$ cat config.mk
export PLATFORM = asap7
export DESIGN_NAME = stream_sequencer
export DESIGN_NICKNAME = d
export VERILOG_FILES = /design/src/rtl/snek_stream_pkg.sv /design/src/rtl/seq_btn_sync.sv /design/src/rtl/stream_sequencer.sv
export SDC_FILE = /design/constraint.sdc
export NUM_CORES = 1
export LEC_CHECK = 0
export CAP_MARGIN = 5
export CORE_MARGIN = 1
export CORE_UTILIZATION = 60
export CORNER = BC
export DETAILED_ROUTE_END_ITERATION = 7
export DONT_BUFFER_PORTS = 1
export GPL_ROUTABILITY_DRIVEN = 0
export PLACE_DENSITY = 0.78
export SYNTH_ARGS = -nofsm -noshare
export SYNTH_HDL_FRONTEND = slang
export SYNTH_SLANG_ARGS = --single-unit
$ cat constraint.sdc
# times in ps, capacitances in fF
create_clock -name px_clk -period 207 [get_ports px_clk]
set_input_delay 20.7 -clock px_clk [delete_from_list [all_inputs] [get_ports px_clk]]
set_output_delay 20.7 -clock px_clk [all_outputs]
set_load 2 [all_outputs]
$ cat src/rtl/snek_stream_pkg.sv
// Shared definitions for the RGB stream sequencer: stream field positions,
// stream width and the sequencer state encoding.
package snek_stream_pkg;

  localparam int STR_W = 26;

  localparam int ACTIVE = 0;
  localparam int VS     = 1;
  localparam int HS     = 2;
  localparam int YC_LO  = 3;
  localparam int YC_HI  = 12;
  localparam int XC_LO  = 13;
  localparam int XC_HI  = 22;
  localparam int R      = 23;
  localparam int G      = 24;
  localparam int B      = 25;

  typedef enum logic [1:0] {
    ST_SPLASH = 2'd0,
    ST_ARMED  = 2'd1,
    ST_GAME   = 2'd2,
    ST_BLANK  = 2'd3
  } state_t;

  // Black pixel with the timing/coordinate fields left untouched.
  function automatic logic [STR_W-1:0] blank_rgb(input logic [STR_W-1:0] word);
    logic [STR_W-1:0] res;
    res    = word;
    res[R] = 1'b0;
    res[G] = 1'b0;
    res[B] = 1'b0;
    return res;
  endfunction

endpackage

$ cat src/rtl/seq_btn_sync.sv
// Start-button conditioning: 2-flop synchronizer followed by a registered
// rising-edge pulse (3 cycles from the raw edge to the pulse).
module seq_btn_sync (
  input  logic clk,
  input  logic rst_n,
  input  logic btn,
  output logic pulse
);

  logic meta;
  logic sync;
  logic sync_prev;

  // NOTE: sequential state uses non-blocking assignments so every flop
  // samples the pre-edge value of its neighbour; blocking here would collapse
  // the synchronizer chain into a single stage.
  always_ff @(posedge clk or negedge rst_n) begin
    if (!rst_n) begin
      meta      <= 1'b0;
      sync      <= 1'b0;
      sync_prev <= 1'b0;
      pulse     <= 1'b0;
    end else begin
      meta      <= btn;
      sync      <= meta;
      sync_prev <= sync;
      pulse     <= sync & ~sync_prev;
    end
  end

endmodule

$ cat src/rtl/stream_sequencer.sv
// Frame-aligned switch between the splash and game RGB streams, with start
// handshake and game-over return. Define SNEK_SEQ_BLANK_EN to insert black frames.
module stream_sequencer
  import snek_stream_pkg::*;
#(
  parameter int SPLASH_MIN_FRAMES = 60,
  parameter int FRAME_CNT_W       = 8,
  parameter int BLANK_FRAMES      = 2
) (
  input  logic             px_clk,
  input  logic             rst_n,
  input  logic [STR_W-1:0] strRGB_splash_i,
  input  logic [STR_W-1:0] strRGB_game_i,
  input  logic             btn_start_i,
  input  logic             game_over_i,
  output logic [STR_W-1:0] strRGB_o,
  output logic             game_start_o,
  output logic             game_run_o,
  output logic             splash_active_o
);

`ifdef SNEK_SEQ_BLANK_EN
  localparam bit BLANK_ON = (BLANK_FRAMES > 0);
`else
  localparam bit BLANK_ON = 1'b0;
`endif

  localparam logic [FRAME_CNT_W-1:0] MIN_CNT    = FRAME_CNT_W'(SPLASH_MIN_FRAMES);
  localparam logic [FRAME_CNT_W-1:0] BLANK_LAST = FRAME_CNT_W'(BLANK_FRAMES - 1);

  state_t                 state;
  logic [FRAME_CNT_W-1:0] frame_cnt;
  logic                   over_pend;
  logic                   vs_prev;
  logic                   blank_to_game;
  logic                   start_req;
  logic                   fb;

  seq_btn_sync u_btn_sync (
    .clk   (px_clk),
    .rst_n (rst_n),
    .btn   (btn_start_i),
    .pulse (start_req)
  );

  assign fb = strRGB_splash_i[VS] & ~vs_prev;

  // NOTE: status outputs are registered alongside the state, so each
  // transition branch assigns them together; game_start_o defaults low every
  // cycle so it can only ever be a single-cycle pulse.
  always_ff @(posedge px_clk or negedge rst_n) begin
    if (!rst_n) begin
      state           <= ST_SPLASH;
      frame_cnt       <= '0;
      over_pend       <= 1'b0;
      vs_prev         <= 1'b0;
      blank_to_game   <= 1'b0;
      strRGB_o        <= '0;
      game_start_o    <= 1'b0;
      game_run_o      <= 1'b0;
      splash_active_o <= 1'b1;
    end else begin
      vs_prev      <= strRGB_splash_i[VS];
      game_start_o <= 1'b0;

      // Source follows the current state: the fb word still comes from the old source.
      case (state)
        ST_GAME:  strRGB_o <= strRGB_game_i;
        ST_BLANK: strRGB_o <= blank_rgb(strRGB_splash_i);
        default:  strRGB_o <= strRGB_splash_i;
      endcase

      case (state)
        ST_SPLASH: begin
          if (fb && frame_cnt != MIN_CNT) frame_cnt <= frame_cnt + 1'b1;
          if (start_req && frame_cnt == MIN_CNT) state <= ST_ARMED;
        end

        ST_ARMED: begin
          if (fb) begin
            frame_cnt       <= '0;
            splash_active_o <= 1'b0;
            if (BLANK_ON) begin
              state         <= ST_BLANK;
              blank_to_game <= 1'b1;
            end else begin
              state        <= ST_GAME;
              game_start_o <= 1'b1;
              game_run_o   <= 1'b1;
            end
          end
        end

        ST_GAME: begin
          over_pend <= over_pend | game_over_i;
          // A game-over arriving on the fb cycle itself takes effect at that fb.
          if (fb && (over_pend || game_over_i)) begin
            over_pend  <= 1'b0;
            frame_cnt  <= '0;
            game_run_o <= 1'b0;
            if (BLANK_ON) begin
              state         <= ST_BLANK;
              blank_to_game <= 1'b0;
            end else begin
              state           <= ST_SPLASH;
              splash_active_o <= 1'b1;
            end
          end
        end

        ST_BLANK: begin
          if (fb) begin
            if (frame_cnt == BLANK_LAST) begin
              frame_cnt <= '0;
              if (blank_to_game) begin
                state        <= ST_GAME;
                game_start_o <= 1'b1;
                game_run_o   <= 1'b1;
              end else begin
                state           <= ST_SPLASH;
                splash_active_o <= 1'b1;
              end
            end else begin
              frame_cnt <= frame_cnt + 1'b1;
            end
          end
        end
      endcase
    end
  end

endmodule

; After elaboration in Yosys (flattened, before gate mapping)
; Index checks and enable logic that the tools add are counted.
[totals]
latchBits = 0
wordCells = 65
mem_bits_rw = 0
out_inout_bits = 29
rom_bits = 0
memories = 0
ff_bits = 45
[op_classes]
magnitude_cmp = 0
addsub = 1
bitwise_logic = 5
n_reduce_logical = 11
eq_ne = 12
div = 0
mux = 24
shifts = 0
multipliers = 0
[op_table]
columns = cell, n
row1 = case mux 26 bit (2 select lines), 1
row2 = two-way mux 8 bit, 5
row3 = case mux 8 bit (4 select lines), 1
row4 = "inequality test 2 bit, second input constant", 6
row5 = two-way mux 2 bit, 5
row6 = AND reduction 5 bit, 2
row7 = two-way mux 1 bit, 9
row8 = "adder 8 x 1 -> 8 bit, second input constant", 1
row9 = "equality test 8 x 1 -> 1 bit, second input constant", 1
row10 = "equality test 8 x 6 -> 1 bit, second input constant", 1
row11 = "inequality test 8 x 6 -> 1 bit, second input constant", 1
row12 = case mux 2 bit (4 select lines), 1
row13 = "equality test 2 bit, second input constant", 2
row14 = AND reduction 4 bit, 1
row15 = logical AND 1 bit, 3
row16 = case mux 1 bit (3 select lines), 1
row17 = AND reduction 3 bit, 1
row18 = nonzero test 3 bit, 1
row19 = bitwise AND 1 bit, 2
row20 = "equality test 2 x 1 -> 1 bit, second input constant", 1
row21 = logical NOT 2 bit, 1
row22 = NOT 1 bit, 2
row23 = case mux 1 bit (2 select lines), 1
row24 = nonzero test 2 bit, 1
row25 = 2 further kinds, 2

; Depth between registers and ports, before layout
; Gate-level depths: netlist of run 1.
[depth]
depth_word = 5
mapped_depth = 7
mapped_depth_nobuf = 5

; Hierarchy
; Synthesis of run 1 repeated with hierarchy kept, for this count alone.
[unflattened]
hier_cells = 225
hier_area_um2 = 31.799
[by_module_without_submodules]
columns = module, cells_per_inst, n_inst, seq_area_each_um2, area_each_um2
row1 = stream_sequencer, 216, 1, 15.542, 29.918
row2 = seq_btn_sync, 9, 1, 1.516, 1.881

; Worst setup path before layout of run 1
; Ideal clock, no wire load.
[synth_path]
path_kind = register to register
startpoint = reg frame_cnt[5]
endpoint = reg frame_cnt[5]
arrival_ps = 161.7
t_required_ps = 191.6
slack_ps = 29.9
synth_period_minus_slack_ps = 177.1
path_stages_with_launch = 6
path_cell_list = DFFASRHQNx1 -> OR2x2 -> OR5x1 -> AO22x2 -> OA21x2 -> OAI22x1
[synth_via]
elab_chain_len = 4
[synth_lines]
columns = item, line
row1 = "start, declared", stream_sequencer.sv:32  ; logic [FRAME_CNT_W-1:0] frame_cnt;
row2 = "start signal, assigned", stream_sequencer.sv:75  ; if (fb && frame_cnt != MIN_CNT) frame_cnt <= frame_cnt + 1'b1;
row3 = "start signal, assigned", stream_sequencer.sv:124  ; frame_cnt <= frame_cnt + 1'b1;
row4 = "adder 8 x 1 -> 8 bit, or another cell as far along", "stream_sequencer.sv:75, stream_sequencer.sv:124"
row5 = two-way mux 8 bit or logical AND 1 bit (tied branches), "stream_sequencer.sv:113, stream_sequencer.sv:75"
row6 = two-way mux 8 bit or inequality test 2 bit (tied branches), n/a
row7 = case mux 8 bit (4 select lines) or AND reduction 4 bit (tied branches), n/a
; Several ways; a longest one is shown, not always the timed one. The select of a mux whose other input is x is not followed.
; A chain may end at the register's enable or synchronous reset.

; Worst setup path after layout of run 1
[layout_path]
startpoint = reg state[0]
endpoint = reg strRGB_o[5]
[layout_via]
elab_chain_len = 2
[layout_lines]
columns = item, line
row1 = "start, declared", stream_sequencer.sv:31  ; state_t state;
row2 = "start signal, assigned", stream_sequencer.sv:53  ; state <= ST_SPLASH;
row3 = "start signal, assigned", stream_sequencer.sv:76  ; if (start_req && frame_cnt == MIN_CNT) state <= ST_ARMED;
row4 = "start signal, assigned", stream_sequencer.sv:84  ; state <= ST_BLANK;
row5 = equality test 2 bit, stream_sequencer.sv:67  ; case (state)
row6 = case mux 26 bit (2 select lines) (*), stream_sequencer.sv:67
row7 = "end signal, assigned", stream_sequencer.sv:68  ; ST_GAME: strRGB_o <= strRGB_game_i;
row8 = "end signal, assigned", stream_sequencer.sv:69  ; ST_BLANK: strRGB_o <= blank_rgb(strRGB_splash_i);
row9 = "end signal, assigned", stream_sequencer.sv:70  ; default: strRGB_o <= strRGB_splash_i;
row10 = "end, declared", stream_sequencer.sv:16  ; output logic [STR_W-1:0] strRGB_o,
; Mark *: on every way between the ends. The rest lies on a longest branch, timed or not.

==> impl_metrics.py, run 1 <==
metrics = {
    "status": {
        "outcome": "finished, violations left",
        "violations": "negative hold slack",
    },
    "synthesis": {
        "ys_types": 31,
        "synth_seq_area_share_pct": 54.6,
        "synth.avg_cell_area_sq_um": 0.148,
        "netlist_area_sq_um": 31.2,
        "syn-instance-count": 211,
        "ys_seq_elements": 45,
        "synth_top_area_cell": "DFFASRHQNx1",
        "yosysWarnings": 1,
        "synth_top_area_share_pct": 54.6,
        "synthTopCellsByArea": "DFFASRHQNx1 55%, AO21x1 8.1%, AND3x1 7.8%, INVx1 5.5%, OA21x2 2.9%",
    },
    "cts": {
        "clock-sinks": 45,
        "clk-insertion-delay-late_ps": 41,
        "cts_setup_buffers": 0,
        "cts-root-buf": "BUFx2",
        "cts_resized": 0,
        "hold_buffers": 92,
        "numCtsBuffers": 5,
        "cts_buffer_depth": 2,
        "path_clk_slew_ps": 32,
        "cts_tree": "built",
        "htree_levels": 2,
    },
    "floorplanning": {
        "die_area_sq_um": 84.9,
        "start_util_pct": 61.9,
        "placementRows": 26,
        "io_pins": 85,
        "die_y_microns": 9.21,
        "core_area_sq_um": 50.4,
        "die_w_microns": 9.21,
    },
    "cells_and_area": {
        "largest_reg_flops": 26,
        "n_antenna_cell": 0,
        "final_common_cell": "BUFx2",
        "nNetsFinal": 410,
        "reg_top3": "strRGB_o: 26 flops, frame_cnt: 8 flops, state: 2 flops",
        "drive_above_1_share_pct": 39.2,
        "largest-register": "strRGB_o",
        "stdcell_count": 407,
        "final_cell_mix": "106 x BUFx2, 45 x DFFASRHQNx1, 45 x TIEHIx1",
        "area_growth_pct": 34.1,
    },
    "global_routing": {
        "grt_util_all_layers_pct": 10.1,
        "grt_max_degree": 46,
        "grt_pass1_wl_microns": 1090,
        "grt-ovfl-total": 0,
        "grt_pass1_vias": 2348,
    },
    "critical_path": {
        "worstPathRequired_ps": 236,
        "r2r_cells": 5,
        "max_stage_delay_ps": 62,
        "rr_endpoint": "strRGB_o[5]",
        "crit_path_start_kind": "flop",
        "crit_buf_inv": 3,
        "cp-end-kind": "flop",
        "crit_top_cell": "BUFx3",
        "crit_slowest_cell": "DFFASRHQNx1",
        "rr_startpoint": "state[0]",
        "critPathMaxFanout": 29,
        "crit_type": "flop to flop",
        "cp_top_family": "buffers and inverters",
        "r2r_slack_ps": 4,
        "cp.arrival_ps": 233,
        "crit_chain": "BUFx3 -> NAND2x1 -> BUFx3 -> AO21x1 -> BUFx2",
    },
    "drt": {
        "num_vias": 2458,
        "wl_m3_microns": 362,
        "dr.pass1.iters": 4,
        "m2_length_microns": 198,
        "post_drt_wl_per_cell_microns": 1.78,
        "via_per_inst": 6.04,
        "postRouteAntennaNets": 0,
        "dr.first_iter.drc_count": 63,
        "wirelength_microns": 723,
        "wl_m4_microns": 104,
        "drcViolationCount": 0,
    },
    "run": {
        "max_cap_viol_count": 0,
    },
    "sta": {
        "worst_pin_slew_ps": 151,
        "rsz0062_at_grt": "false",
        "fmax_mhz": 4920,
        "setup_viol": 0,
        "fin_crit_sh_pct": 98.3,
        "skew_ps": 4.14,
        "maxSlewHeadroom_pct": 52.8,
        "drv_slew": 0,
        "tns_ps": 0,
        "finalHoldViolations": 7,
        "fin_crit_ps": 203,
        "whs_ps": -3.09,
    },
    "placement": {
        "portBuffers": 0,
        "place_hpwl_microns": 403,
        "place_inst": 298,
    },
    "power": {
        "power_density_nw_per_um2": 26200,
        "p_total_mw": 1.10,
        "p_leak_nw": 19.0,
        "irDropWorstVdd_mv": 6.39,
    },
    "worst_hold_path": {
        "min_path_type": "primary input to asynchronous set/reset pin",
    },
}
cell usage after synthesis:
library cell	number
AND2x2	4
AND3x1	28
AND4x1	1
AO21x1	29
AO22x2	1
AOI211x1	1
AOI21x1	1
AOI22x1	2
BUFx2	8
BUFx4f	1
BUFx6f	4
DFFASRHQNx1	45
INVx1	39
INVx3	1
NAND2x1	6
NAND2x2	1
NAND3x1	1
NOR2x1	5
NOR2x2	1
OA211x2	2
OA21x2	9
OAI21x1	3
OAI22x1	4
OR2x2	3
OR2x4	1
OR2x6	1
OR3x1	5
OR4x2	1
OR5x1	1
TIEHIx1	1
XOR2x2	1
how the worst max path moves through the flow:
stage / startpoint / endpoint / slack (ps) / cells after the start
3_5_place_dp: frame_cnt[5] / frame_cnt[5] / 23 / 5
5_1_grt: state[0] / strRGB_o[5] / 0.4 / 5
2_1_floorplan: frame_cnt[5] / frame_cnt[5] / 30 / 5
6_report: state[0] / strRGB_o[5] / 4 / 5
3_3_place_gp: frame_cnt[5] / frame_cnt[5] / 25 / 5
4_1_cts: state[0] / strRGB_o[11] / 12 / 5
per-stage QoR:
step	setup slack [ps]	instance area [sq um]	utilization, %
floorplan	29.9	33.1	-
global placement	25.4	33.7	66.9
detailed placement	23.2	33.7	66.9
CTS	11.8	41.2	81.8
global route	0.388	41.9	83.1
finish	3.57	41.9	83.1
kinds of logic (layout without fill, tap and decap cells):
family                    count (synthesis)  after routing  share of synthesized area, %
AOI/OAI and AO/OA                        52             52                          17.1
DFF                                      45             45                          54.6
and+or+nand+nor                          59             59                          17.7
other                                     1             45                         0.140
xor gates and xnor gates                  1              1                         0.514
buffers and inverters                    53            153                          9.81
power by group:
part	total, mW	switching, mW	internal (mW)	leakage [nW]
registers	0.450	0.0638	0.387	5.18
logic	0.459	0.252	0.207	13.2
clock network	0.186	0.112	0.0736	0.593
routing by layer:
layer / track usage, % / vias to the layer above
M7: 0 / -
M6: 0 / 0
M5: 5.41 / 2
M4: 5.33 / 48
M3: 19.9 / 216
M2: 19.3 / 1270
M1: - / 922
area by class of cell:
| type | instances | area, sq um |
|---|---|---|
| fill | 187 | 8.54 |
| timing repair buffer | 105 | 7.71 |
| clock buffer | 6 | 0.598 |
| tie | 45 | 1.97 |
| inverter | 40 | 1.78 |
| sequential | 45 | 17.1 |
| tap | 52 | 1.52 |
| clock inverter | 2 | 0.190 |
| multi-input combinational | 112 | 11.1 |
No activity file was read; power rests on OpenSTA's default activity.
==> run 2: changes to the inputs <==
--- a/config.mk
+++ b/config.mk
@@ -9,6 +9,7 @@
 export CORE_MARGIN = 1
 export CORE_UTILIZATION = 60
 export CORNER = BC
+export CTS_BUF_LIST = BUFx8_ASAP7_75t_R BUFx16f_ASAP7_75t_R
 export DETAILED_ROUTE_END_ITERATION = 7
 export DONT_BUFFER_PORTS = 1
 export GPL_ROUTABILITY_DRIVEN = 0
==> run 2 against run 1 <==
Net effect:
- the run now ends clean
- cell count is 10% lower
- global-route usage down 1.3 points
- register-to-register slack better by 6 ps
- critical path depth did not move
- critical path type unchanged
==> impl_metrics.py, run 2 (synthesis results as in run 1) <==
metrics = {
    "status": {
        "outcome": "finished clean",
    },
    "floorplanning": {
        "start_util_pct": 61.9,
        "die_area_sq_um": 84.9,
        "placementRows": 26,
        "io_pins": 85,
        "die_y_microns": 9.21,
        "die_w_microns": 9.21,
        "core_area_sq_um": 50.4,
    },
    "cells_and_area": {
        "reg_top3": "strRGB_o: 26 flops, frame_cnt: 8 flops, state: 2 flops",
        "fin_util_pct": 77.8,
        "final_common_cell": "BUFx2",
        "area_growth_pct": 25.6,
        "n_antenna_cell": 0,
        "final_cell_mix": "60 x BUFx2, 45 x DFFASRHQNx1, 45 x TIEHIx1",
        "nNetsFinal": 369,
        "drive_above_1_share_pct": 31.2,
        "largest-register": "strRGB_o",
        "largest_reg_flops": 26,
    },
    "global_routing": {
        "grt_util_all_layers_pct": 8.79,
        "grt_pass1_wl_microns": 961,
        "grt_pass1_vias": 2201,
        "grt-ovfl-total": 0,
        "grt_max_degree": 46,
    },
    "drt": {
        "via_per_inst": 6.11,
        "postRouteAntennaNets": 0,
        "num_vias": 2235,
        "dr.pass1.iters": 4,
        "drcViolationCount": 0,
        "wl_m3_microns": 279,
        "dr.first_iter.drc_count": 66,
        "post_drt_wl_per_cell_microns": 1.63,
        "m2_length_microns": 177,
        "wl_m4_microns": 85,
        "wirelength_microns": 595,
    },
    "sta": {
        "setup_ws_ps": 9.24,
        "skew_ps": 2.26,
        "fin_crit_sh_pct": 95.5,
        "tns_ps": 0,
        "fmax_mhz": 5060,
        "setup_viol": 0,
        "finalHoldViolations": 0,
        "worst_pin_slew_ps": 148,
        "maxSlewHeadroom_pct": 53.8,
        "fin_crit_ps": 198,
        "drv_slew": 0,
        "rsz0062_at_grt": "false",
    },
    "cts": {
        "path_clk_slew_ps": 14,
        "numCtsBuffers": 5,
        "htree_levels": 2,
        "cts_resized": 0,
        "cts-root-buf": "BUFx8",
        "cts_buffer_depth": 2,
        "cts_setup_buffers": 0,
        "cts_tree": "built",
        "clk-insertion-delay-late_ps": 37,
        "clock-sinks": 45,
    },
    "critical_path": {
        "worstPathRequired_ps": 231,
        "crit_type": "flop to flop",
        "cp.arrival_ps": 222,
        "critPathMaxFanout": 29,
        "cp-end-kind": "flop",
        "crit_path_start_kind": "flop",
    },
    "power": {
        "irDropWorstVdd_mv": 8.16,
        "p_leak_nw": 17.5,
        "power_density_nw_per_um2": 28500,
        "p_total_mw": 1.12,
    },
    "placement": {
        "place_hpwl_microns": 403,
        "portBuffers": 0,
        "dp_slack_ps": 23.2,
    },
    "worst_hold_path": {
        "min_path_type": "primary input to flop",
    },
    "run": {
        "max_cap_viol_count": 0,
    },
}
[run 2: cell types whose count changed in the layout (fill, tap and decap cells not counted), sizes merged]
cell / previous run / this run
BUF: 111 / 69
INV: 42 / 43
[run 2: path summary, 6_finish.rpt]
kind	slack (ps)	to	cells past startpoint	start
worst min-delay path	3	strRGB_o[5]	3	strRGB_game_i[5]
worst min register to register	32	u_btn_sync.sync	1	u_btn_sync.meta
max in group asynchronous	133	splash_active_o	1	rst_n
worst max register to register	9	strRGB_o[3]	5	state[0]
worst max-delay path	9	strRGB_o[3]	5	state[0]
min in group asynchronous	6	u_btn_sync.sync_prev	1	rst_n
[run 2: per-layer routing]
layer	global-route usage [%]	vias to the layer above	part of all wire (%)
M7	0	-	0
M6	0	0	0
M5	4.97	0	8.9
M4	4.80	49	14
M3	16.9	200	47
M2	16.8	1146	30
M1	-	840	-
[run 2: where the power goes]
part	switching (mW)	internal [mW]	leakage, nW
Combinational	0.239	0.194	11.4
Clock	0.116	0.118	0.940
Sequential	0.0630	0.389	5.18
[run 2: critical path, stage by stage (launching register included)]
cell,delay (ps)
DFFASRHQNx1,58
BUFx3,39
NAND2x1,19
BUFx3,30
AO21x1,19
BUFx2,13
[run 2: metrics by stage]
| step | std cells | instance area, sq um | hold WS [ps] |
|---|---|---|---|
| after global placement | 298 | 33.7 | 4.68 |
| after global routing | 366 | 39.2 | 2.90 |
| final | 366 | 39.2 | 3.37 |
| after CTS | 366 | 39.2 | 3.54 |
| after floorplan | 255 | 33.1 | -5.09 |
| after detailed placement | 298 | 33.7 | 4.56 |
[run 2: what timing repair did]
item                                    4_1_cts  5_1_grt
hold endpoints to repair                     74        0
hold buffers                                 60        0
endpoints found under the setup margin        0        0
[run 2: area by class of cell]
class	instances	area (sq um)
repair buffers	64	4.72
clock inverters	3	0.248
tie cells	45	1.97
well taps	52	1.52
fillers	227	11.2
inverters	40	1.78
clock buffers	5	0.875
flip-flops and latches	45	17.1
multi-input cells	112	11.1
==> run 3: changes to the inputs <==
--- a/config.mk
+++ b/config.mk
@@ -6,6 +6,7 @@
 export NUM_CORES = 1
 export LEC_CHECK = 0
 export CAP_MARGIN = 5
+export CORE_ASPECT_RATIO = 0.9
 export CORE_MARGIN = 1
 export CORE_UTILIZATION = 60
 export CORNER = BC
==> run 3 against run 2 <==
Net effect:
- worst setup slack better by 4.8 ps
- die area about the same
- via count up 1.7%
- sequential power about the same
- count of clock-buffer cells in the layout up 1
- first-iteration DRC count down 56%
==> impl_metrics.py, run 3 (synthesis results as in run 1) <==
metrics = {
    "critical_path": {
        "critPathMaxFanout": 19,
        "cp_top_family": "buffers and inverters",
        "cp.arrival_ps": 217,
        "rr_endpoint": "strRGB_o[20]",
        "crit_slowest_cell": "DFFASRHQNx1",
        "crit_top_cell": "BUFx3",
        "crit_buf_inv": 3,
        "worstPathRequired_ps": 231,
        "crit_chain": "BUFx3 -> NAND2x1 -> BUFx3 -> AO21x1 -> BUFx2",
        "cp-end-kind": "flop",
        "crit_type": "flop to flop",
        "max_stage_delay_ps": 61,
        "rr_startpoint": "state[0]",
        "crit_path_start_kind": "flop",
        "r2r_cells": 5,
        "path_depth": 5,
        "r2r_slack_ps": 14,
    },
    "cells_and_area": {
        "final_cell_mix": "60 x BUFx2, 45 x DFFASRHQNx1, 45 x TIEHIx1",
        "nNetsFinal": 369,
        "drive_above_1_share_pct": 31.2,
        "nFillCells": 246,
        "largest-register": "strRGB_o",
        "final_common_cell": "BUFx2",
        "area_growth_pct": 25.7,
        "stdcell_count": 364,
        "largest_reg_flops": 26,
        "n_antenna_cell": 0,
        "reg_top3": "strRGB_o: 26 flops, frame_cnt: 8 flops, state: 2 flops",
    },
    "cts": {
        "numCtsBuffers": 5,
        "cts-root-buf": "BUFx8",
        "clk-insertion-delay-late_ps": 37,
        "clock-sinks": 45,
        "cts_buffer_depth": 2,
        "path_clk_slew_ps": 13,
        "htree_levels": 2,
        "cts_tree": "built",
        "cts_setup_buffers": 0,
    },
    "global_routing": {
        "grt_pass1_wl_microns": 994,
        "grt_pass1_vias": 2231,
        "grt-ovfl-total": 0,
        "grt_util_all_layers_pct": 9.36,
        "grt_max_degree": 46,
    },
    "drt": {
        "postRouteAntennaNets": 0,
        "num_vias": 2273,
        "via_per_inst": 6.24,
        "post_drt_wl_per_cell_microns": 1.72,
        "dr.pass1.iters": 4,
        "wirelength_microns": 625,
        "drcViolationCount": 0,
        "dr.first_iter.drc_count": 29,
    },
    "placement": {
        "portBuffers": 0,
        "place_inst": 296,
        "place_hpwl_microns": 422,
    },
    "sta": {
        "fin_crit_sh_pct": 93.2,
        "tns_ps": 0,
        "fmax_mhz": 5180,
        "rsz0062_at_grt": "false",
        "fin_crit_ps": 193,
        "maxSlewHeadroom_pct": 49.7,
        "skew_ps": 2.00,
        "worst_pin_slew_ps": 161,
        "drv_slew": 0,
        "finalHoldViolations": 0,
        "setup_viol": 0,
    },
    "power": {
        "irDropWorstVdd_mv": 8.47,
        "power_density_nw_per_um2": 29100,
        "p_leak_nw": 17.6,
    },
    "floorplanning": {
        "placementRows": 25,
        "die_area_sq_um": 84.9,
        "core_area_sq_um": 51.0,
        "io_pins": 85,
        "die_y_microns": 8.84,
        "die_w_microns": 9.60,
        "start_util_pct": 61.2,
    },
    "status": {
        "outcome": "finished clean",
    },
    "run": {
        "max_cap_viol_count": 0,
    },
    "worst_hold_path": {
        "min_path_type": "primary input to asynchronous set/reset pin",
    },
}
-- run 3: layout make-up --
cell class              instances  area, sq um  share of cell area, %
clock buffers                   6         1.05                   2.67
clock inverters                 2        0.160                  0.409
inverters                      40         1.78                   4.53
multi-input cells             112         11.1                   28.2
flip-flops and latches         45         17.1                   43.5
well taps                      50         1.46                   3.71
tie cells                      45         1.97                   5.01
repair buffers                 64         4.72                   12.0
-- run 3: where the power goes --
| group | total, mW | switching, mW | internal [mW] |
|---|---|---|---|
| registers | 0.454 | 0.0655 | 0.389 |
| clock network | 0.251 | 0.114 | 0.137 |
| logic | 0.436 | 0.241 | 0.196 |
| total | 1.14 | 0.420 | 0.721 |
-- run 3: repair_timing --
item	4_1_cts	5_1_grt
hold endpoints to repair	74	0
gates resized for setup	0	0
setup endpoints to repair	0	0
hold buffers	60	0
-- run 3: routing by layer --
layer / wire, microns / GRT usage, %
M2: 178 / 17.8
M3: 309 / 19.2
M4: 92 / 5.46
M5: 44 / 3.57
M6: 0 / 0
M7: 0 / 0
-- run 3: how the worst max path moves through the flow --
stage / start / end / slack [ps]
floorplan: frame_cnt[5] / frame_cnt[5] / 30
global route: state[0] / strRGB_o[14] / 7
CTS: state[0] / strRGB_o[15] / 17
finish: state[0] / strRGB_o[20] / 14
detailed placement: frame_cnt[5] / frame_cnt[5] / 23
global placement: frame_cnt[5] / frame_cnt[5] / 25
-- run 3: stage by stage --
| stage | worst slack, ps | area, sq um | util [%] | power [mW] | hold WS, ps |
|---|---|---|---|---|---|
| 2_1_floorplan | 29.9 | 33.1 | - | 0.832 | -5.09 |
| 3_3_place_gp | 25.4 | 33.7 | 66.0 | 0.823 | 4.53 |
| 3_5_place_dp | 22.7 | 33.7 | 66.0 | 0.827 | 4.60 |
| 4_1_cts | 16.9 | 39.2 | 76.9 | 1.14 | 3.26 |
| 5_1_grt | 6.68 | 39.2 | 76.9 | 1.18 | 3.08 |
| 6_report | 14.0 | 39.2 | 76.9 | 1.14 | 2.69 |
